[src/rtl/vending_pkg.sv]
// rtl/vending_pkg.sv - shared coin codes, unit values and state type for the vending controller
package vending_pkg;

  // Coin slot codes as presented on i_coin
  localparam logic [1:0] COIN_NONE    = 2'b00;
  localparam logic [1:0] COIN_NICKEL  = 2'b01;
  localparam logic [1:0] COIN_DIME    = 2'b10;
  localparam logic [1:0] COIN_QUARTER = 2'b11;

  // Coin worth in 5-cent units, sized for the 3-bit adder operand
  localparam logic [2:0] VAL_NICKEL  = 3'd1;
  localparam logic [2:0] VAL_DIME    = 3'd2;
  localparam logic [2:0] VAL_QUARTER = 3'd5;

  typedef enum logic [1:0] {
    IDLE,
    COLLECT,
    VEND,
    CHANGE
  } state_e;

endpackage

[src/rtl/adder_3bit.sv]
// rtl/adder_3bit.sv - 3-bit ripple adder used for credit accumulation
module adder_3bit (
  input  logic [2:0] i_sum,
  input  logic [2:0] i_coin,
  input  logic       i_cin,
  output logic [2:0] o_i_sum,
  output logic       o_cout
);

  // Full 4-bit result split into sum bits and carry out
  always_comb begin
    {o_cout, o_i_sum} = {1'b0, i_sum} + {1'b0, i_coin} + {3'b000, i_cin};
  end

endmodule

[src/rtl/vending_ctrl.sv]
// rtl/vending_ctrl.sv - coin collection, vend strobe and nickel-by-nickel change sequencing
module vending_ctrl
  import vending_pkg::*;
#(
  parameter int unsigned PRICE = 4
) (
  input  logic       i_clk,
  input  logic       i_rst_n,
  input  logic       i_coin_valid,
  input  logic [1:0] i_coin,
  input  logic       i_cancel,
  output logic       o_coin_ready,
  output logic       o_coin_reject,
  output logic       o_dispense,
  output logic       o_change,
  output logic [3:0] o_credit,
  output logic       o_busy
);

  localparam logic [3:0] PRICE_U = 4'(PRICE);

  state_e     state_q, state_d;
  logic [3:0] credit_q, credit_d;
  logic [3:0] change_cnt_q, change_cnt_d;
  logic       reject_q, reject_d;

  logic       busy;
  logic       coin_fire;
  logic [2:0] coin_val;
  logic [2:0] add_sum;
  logic       add_cout;
  logic [3:0] credit_sum;

  assign busy         = (state_q == VEND) || (state_q == CHANGE);
  assign o_busy       = busy;
  assign o_coin_ready = !busy && !i_cancel;
  assign coin_fire    = i_coin_valid && o_coin_ready;

  assign o_dispense    = (state_q == VEND);
  assign o_change      = (state_q == CHANGE);
  assign o_credit      = credit_q;
  assign o_coin_reject = reject_q;

  // Translate the slot code into its worth; an invalid code adds nothing
  always_comb begin
    coin_val = 3'd0;
    case (i_coin)
      COIN_NICKEL:  coin_val = VAL_NICKEL;
      COIN_DIME:    coin_val = VAL_DIME;
      COIN_QUARTER: coin_val = VAL_QUARTER;
      default:      coin_val = 3'd0;
    endcase
  end

  // Credit held below PRICE (at most 6) fits the 3-bit operand; the carry becomes bit 3
  adder_3bit u_adder (
    .i_sum   (credit_q[2:0]),
    .i_coin  (coin_val),
    .i_cin   (1'b0),
    .o_i_sum (add_sum),
    .o_cout  (add_cout)
  );

  assign credit_sum = {add_cout, add_sum};

  // Next-state logic: collect coins, hand off excess to the change counter, count nickels out
  always_comb begin
    state_d      = state_q;
    credit_d     = credit_q;
    change_cnt_d = change_cnt_q;
    reject_d     = 1'b0;
    case (state_q)
      IDLE, COLLECT: begin
        if (i_cancel) begin
          // Refund only when there is something to return; ready is low so no coin lands
          if (state_q == COLLECT) begin
            change_cnt_d = credit_q;
            credit_d     = 4'd0;
            state_d      = CHANGE;
          end
        end else if (coin_fire) begin
          if (i_coin == COIN_NONE) begin
            reject_d = 1'b1;
          end else if (credit_sum >= PRICE_U) begin
            // Excess is parked in the change counter so credit reads 0 while vending
            credit_d     = 4'd0;
            change_cnt_d = credit_sum - PRICE_U;
            state_d      = VEND;
          end else begin
            credit_d = credit_sum;
            state_d  = COLLECT;
          end
        end
      end
      VEND: begin
        state_d = (change_cnt_q == 4'd0) ? IDLE : CHANGE;
      end
      CHANGE: begin
        // Leaving on the last nickel makes N nickels take exactly N cycles
        if (change_cnt_q <= 4'd1) begin
          change_cnt_d = 4'd0;
          state_d      = IDLE;
        end else begin
          change_cnt_d = change_cnt_q - 4'd1;
        end
      end
      default: begin
        state_d      = IDLE;
        credit_d     = 4'd0;
        change_cnt_d = 4'd0;
      end
    endcase
  end

  // State and datapath registers; reset aborts any vend or change in progress
  always_ff @(posedge i_clk or negedge i_rst_n) begin
    if (!i_rst_n) begin
      state_q      <= IDLE;
      credit_q     <= 4'd0;
      change_cnt_q <= 4'd0;
      reject_q     <= 1'b0;
    end else begin
      state_q      <= state_d;
      credit_q     <= credit_d;
      change_cnt_q <= change_cnt_d;
      reject_q     <= reject_d;
    end
  end

endmodule

[config.mk]
export PLATFORM = asap7
export DESIGN_NAME = vending_ctrl
export DESIGN_NICKNAME = d
export VERILOG_FILES = /design/src/rtl/vending_pkg.sv /design/src/rtl/adder_3bit.sv /design/src/rtl/vending_ctrl.sv
export SDC_FILE = /design/constraint.sdc
export NUM_CORES = 1
export LEC_CHECK = 0
export ABC_CLOCK_PERIOD_IN_PS = 305
export BUFFER_PORTS_ARGS = -buffer_cell BUFx2_ASAP7_75t_R
export CAP_MARGIN = 25
export CORE_UTILIZATION = 42
export CORNER = TC
export DETAILED_ROUTE_END_ITERATION = 8
export HOLD_SLACK_MARGIN = 15.0
export SYNTH_ARGS = -nofsm -noshare
export SYNTH_HDL_FRONTEND = slang
export SYNTH_SLANG_ARGS = --single-unit
[constraint.sdc]
# times in ps, capacitances in fF
create_clock -name i_clk -period 305 [get_ports i_clk]
set_clock_uncertainty 15 [all_clocks]
set_input_delay 61 -clock i_clk [delete_from_list [all_inputs] [get_ports i_clk]]
set_output_delay 61 -clock i_clk [all_outputs]
set_load 1 [all_outputs]
==> results of run 1 <==
## routing by layer
metal | up-vias | global-route usage [%] | share of wire (%)
M1 | 346 | - | -
M2 | 477 | 11.4 | 37
M3 | 50 | 11.2 | 50
M4 | 12 | 1.31 | 6.5
M5 | 0 | 3.35 | 6.0
M6 | 0 | 0 | 0
M7 | - | 0 | 0
## through the flow
stage                     std cells  util (%)  hold slack, ps  setup slack [ps]
final                           149      52.4            15.9              18.4
after global routing            149      52.4            17.6              11.2
after CTS                       149      52.4            16.6              18.2
after detailed placement        144      50.9            49.2              37.0
after global placement          144      50.9            48.7              37.5
after floorplan                 103         -            24.8              54.0
## layout make-up
cell class              count  area share, %
multi-input cells          62           47.2
flip-flops and latches      9           26.1
well taps                  36           8.04
repair buffers             13           7.25
inverters                  14           5.47
tie cells                  11           3.68
clock buffers               4           2.23
## where the power goes
group	switching, µW	leakage [µW]	internal [µW]	total, µW
Clock	13.1	0.000273	13.3	26.4
Sequential	21.6	0.00148	51.1	72.7
Combinational	64.3	0.00693	69.8	134
## worst max-delay path by stage
stage                startpoint         endpoint  cells after the start  slack (ps)
floorplan           o_credit[1]  change_cnt_q[0]                      6          54
global placement      i_coin[0]  change_cnt_q[2]                      6          38
detailed placement    i_coin[0]  change_cnt_q[2]                      6          37
CTS                  state_q[1]         o_change                      3          18
global route         state_q[1]         o_change                      3          11
finish               state_q[1]         o_change                      3          18
## what timing repair did
item	4_1_cts	5_1_grt
hold buffers	1	0
hold endpoints to repair	9	0
endpoints found under the setup margin	0	0
## cell families (layout without fill, tap and decap cells)
| logic type | after synthesis | in the layout | share of synthesized area [%] |
|---|---|---|---|
| DFF | 9 | 9 | 30.3 |
| buffers and inverters | 21 | 31 | 14.1 |
| other | 2 | 11 | 0.777 |
| and+or+nand+nor | 33 | 33 | 26.4 |
| AOI/OAI and AO/OA | 29 | 29 | 28.4 |
## sequential cells by signal, summed over array words and instances, names as in the netlist
| signal | count |
|---|---|
| change_cnt_q | 4 |
| o_credit | 2 |
| state_q | 2 |
| o_coin_reject | 1 |
## synthesized netlist by cell type, types with 3 or more instances
cell,n
OAI21x1,4
AO21x1,8
AND2x2,7
BUFx6f,5
DFFASRHQNx1,9
AND3x1,8
OR3x1,4
INVx1,10
NOR2x1,3
INVx2,3
OA21x2,7
NAND2x1,4
## worst max-delay path, cell delays in order (launching register included)
cell and delay [ps]:
DFFASRHQNx1 86, OR2x2 43, INVx2 19, BUFx2 23
==> results_dict.tcl, run 1 <==
set metrics [dict create \
    p_leak_uw 0.00868 \
    m2_length_um 79 \
    synth.largest_area_cell "DFFASRHQNx1" \
    routed_via_density 5.94 \
    critical_path_required_ps 229 \
    tightest_slew_ps 67.4 \
    min_period_ps 287 \
    netlist_area_um2 11.3 \
    synth_cells 94 \
    nets 120 \
    cts_tree "done" \
    slew_headroom_pct 78.9 \
    die_h_um 7.18 \
    reg2reg_depth 5 \
    maxSlewViolCount 0 \
    ys_warn_count 1 \
    wl_m4_um 14 \
    dieWidth_um 7.18 \
    cts_resized 0 \
    timing.rr.end "change_cnt_q[2]" \
    place_area_um2 12.7 \
    drv_cap 0 \
    cts-root-buf "BUFx2" \
    cts_setup_buffers 0 \
    layout_common_cells "BUFx2, INVx1, DFFASRHQNx1, TIEHIx1" \
    critPathKind "flip-flop to primary output" \
    start_util_pct 45.1 \
    layout-drive-gt1-share_pct 37.2 \
    gp_congestion 0.496 \
    grt_max_degree 11 \
    arrival_ps 211 \
    h-tree-depth 1 \
    path_clk_slew_ps 21 \
    fmax_ghz 3.49 \
    ios 15 \
    first_iter_violations 34 \
    reg2reg_slack_ps 40 \
    tns_ps 0 \
    grt_usage_pct 5.55 \
    clk-insertion-delay-late_ps 40 \
    ys_types 27 \
    drtPass1Iterations 3 \
    postLayoutCellArea_um2 13.1 \
    postSynth.asyncResetShare_pct 100 \
    rsz0062_at_grt "false" \
    grt-ovfl-total 0 \
    cts_sinks 9 \
    numPortBuffers 12 \
    dieArea_um2 51.5 \
    hold_class "input port to asynchronous set/reset pin" \
    cts_made_buffers 3 \
    num_vias 885 \
    final_common_cell "BUFx2" \
    power_density_nw_per_um2 17900 \
    area_growth_pct 16.1 \
    status "finished, final reports clean" \
    antenna_left 0 \
    clockBufferDepth 2 \
    synth-seq-cells 9 \
    fin_crit_sh_pct 94.0 \
    multiInputGateArea_um2 6.17 \
    route.m3.wl_um 108 \
    grt_first_pass_wirelength_um 357 \
    critPathLaunchType "flip-flop" \
    power_uw 233 \
    coreArea_um2 24.9 \
    synth-seq-area-share_pct 30.3 \
    synthTopCellsByArea "DFFASRHQNx1, BUFx6f, OA21x2" \
    routed_wl_um 215 \
    rows 18 \
    hold_viol 0 \
    ir_worst_vdd_uv 5850 \
    wl_per_cell_um 1.44 \
    fill_cells 152 \
    worst_setup_path_end_kind "primary output" \
    grt_pass1_vias 841 \
    synth_top_area_share_pct 30.3 \
    avgSynthCellArea_um2 0.120 \
    finalSetupViolations 0 \
    hpwl_um 169 \
    drc 0 \
    r2r-start "o_credit[1]" \
    ff_latch_area_um2 3.41 \
    path_max_fanout 7 \
    insertedDiodeCount 0 \
    synth_top_flop_cell "DFFASRHQNx1" \
]
No activity file was read; power rests on OpenSTA's default activity.
==> run 2: changes to the inputs <==
--- a/config.mk
+++ b/config.mk
@@ -8,6 +8,7 @@
 export ABC_CLOCK_PERIOD_IN_PS = 305
 export BUFFER_PORTS_ARGS = -buffer_cell BUFx2_ASAP7_75t_R
 export CAP_MARGIN = 25
+export CORE_ASPECT_RATIO = 0.6
 export CORE_UTILIZATION = 42
 export CORNER = TC
 export DETAILED_ROUTE_END_ITERATION = 8
==> results_dict.tcl, run 2 (synthesized netlist as in run 1, its figures left out) <==
set metrics [dict create \
    route.m3.wl_um 96 \
    fin_crit_sh_pct 93.9 \
    drv_cap 0 \
    largest_register_ff_count 4 \
    coreArea_um2 25.1 \
    clk-insertion-delay-late_ps 39 \
    clockBufferDepth 2 \
    ios 15 \
    cts-root-buf "BUFx2" \
    nets 121 \
    power_density_nw_per_um2 18400 \
    dieArea_um2 52.2 \
    layout_common_cells "BUFx2, INVx1, DFFASRHQNx1, TIEHIx1" \
    maxSlewViolCount 0 \
    tns_ps 0 \
    drc 0 \
    grt_pass1_vias 812 \
    routed_wl_um 233 \
    hold_class "input port to asynchronous set/reset pin" \
    h-tree-depth 1 \
    wl_m4_um 21 \
    tightest_slew_ps 66.3 \
    area_growth_pct 14.8 \
    rows 14 \
    grt_usage_pct 5.93 \
    slew_headroom_pct 79.3 \
    min_period_ps 286 \
    p_leak_uw 0.00880 \
    layout-drive-gt1-share_pct 37.7 \
    multiInputGateArea_um2 6.17 \
    place_area_um2 12.6 \
    ir_worst_vdd_uv 2550 \
    highest_layer "M5" \
    drtPass1Iterations 3 \
    cts_resized 0 \
    hold_ws_ps 16.9 \
    fill_cells 149 \
    dieWidth_um 8.68 \
    antenna_left 0 \
    hpwl_um 186 \
    numPortBuffers 12 \
    largest_register "change_cnt_q" \
    path_clk_slew_ps 20 \
    rsz0062_at_grt "false" \
    critPathLaunchType "flip-flop" \
    num_vias 876 \
    grt_max_degree 11 \
    final_util_pct 51.5 \
    cts_made_buffers 3 \
    cts_tree "done" \
    postLayoutCellArea_um2 12.9 \
    preCtsSetupSlack_ps 35.2 \
    critical_path_required_ps 229 \
    ff_latch_area_um2 3.41 \
    routed_via_density 6.17 \
    status "finished, final reports clean" \
    final_common_cell "BUFx2" \
    hold_viol 0 \
    insertedDiodeCount 0 \
    grt-ovfl-total 0 \
    first_iter_violations 38 \
    worst_setup_path_end_kind "primary output" \
    postLayoutSetupSlackWorst_ps 18.5 \
    critPathKind "flip-flop to primary output" \
    die_h_um 6.01 \
    fmax_ghz 3.49 \
    cts_sinks 9 \
    m2_length_um 106 \
    gp_congestion 0.490 \
    grt_first_pass_wirelength_um 383 \
    start_util_pct 44.8 \
    wl_per_cell_um 1.64 \
    arrival_ps 210 \
    path_max_fanout 7 \
    finalSetupViolations 0 \
]
run 2: cell count changes in the layout (fill, tap and decap cells not counted):
cell,delta
BUFx3,+1
run 2: area by class of cell:
class                      count  share of cell area [%]
tie                           11                    3.72
inverter                      14                    5.53
clock buffer                   4                    2.26
timing repair buffer          14                    8.01
multi-input combinational     62                    47.7
sequential                     9                    26.4
tap                           28                    6.32
run 2: critical path, cell delays in order (launching register included):
cell         delay, ps
DFFASRHQNx1         84
OR2x2               43
INVx2               20
BUFx2               23
run 2: repair_timing:
action                                  4_1_cts  5_1_grt
hold endpoints to repair                      9        0
endpoints found under the setup margin        0        0
setup buffers                                 0        0
hold buffers                                  1        0
run 2: worst paths after layout:
kind / slack (ps) / startpoint / to / cells after the start
max in group asynchronous: 241 / i_rst_n / state_q[1] / 2
max: 19 / state_q[1] / o_change / 3
min reg2reg: 61 / change_cnt_q[3] / change_cnt_q[3] / 2
min: 17 / i_rst_n / change_cnt_q[2] / 2
max reg2reg: 40 / o_credit[1] / change_cnt_q[0] / 5
min in group i_clk: 27 / i_coin_valid / o_coin_reject / 2
run 2: through the flow:
stage,std cells,power [µW]
after floorplan,103,194
after global placement,137,211
after detailed placement,137,212
after CTS,142,238
after global routing,142,248
final,142,238
run 2: where the power goes:
group / total (µW) / leakage [µW] / switching, µW / internal [µW]
sequential: 72.7 / 0.00148 / 21.6 / 51.1
combinational: 139 / 0.00705 / 66.8 / 71.9
clock: 26.4 / 0.000273 / 13.1 / 13.3
run 2: layer usage:
metal  vias to the layer above  GRT usage [%]
M7                           -              0
M3                          54           9.91
M6                           0              0
M2                         467           15.0
M5                           0           2.11
M4                           7           2.03
M1                         348              -
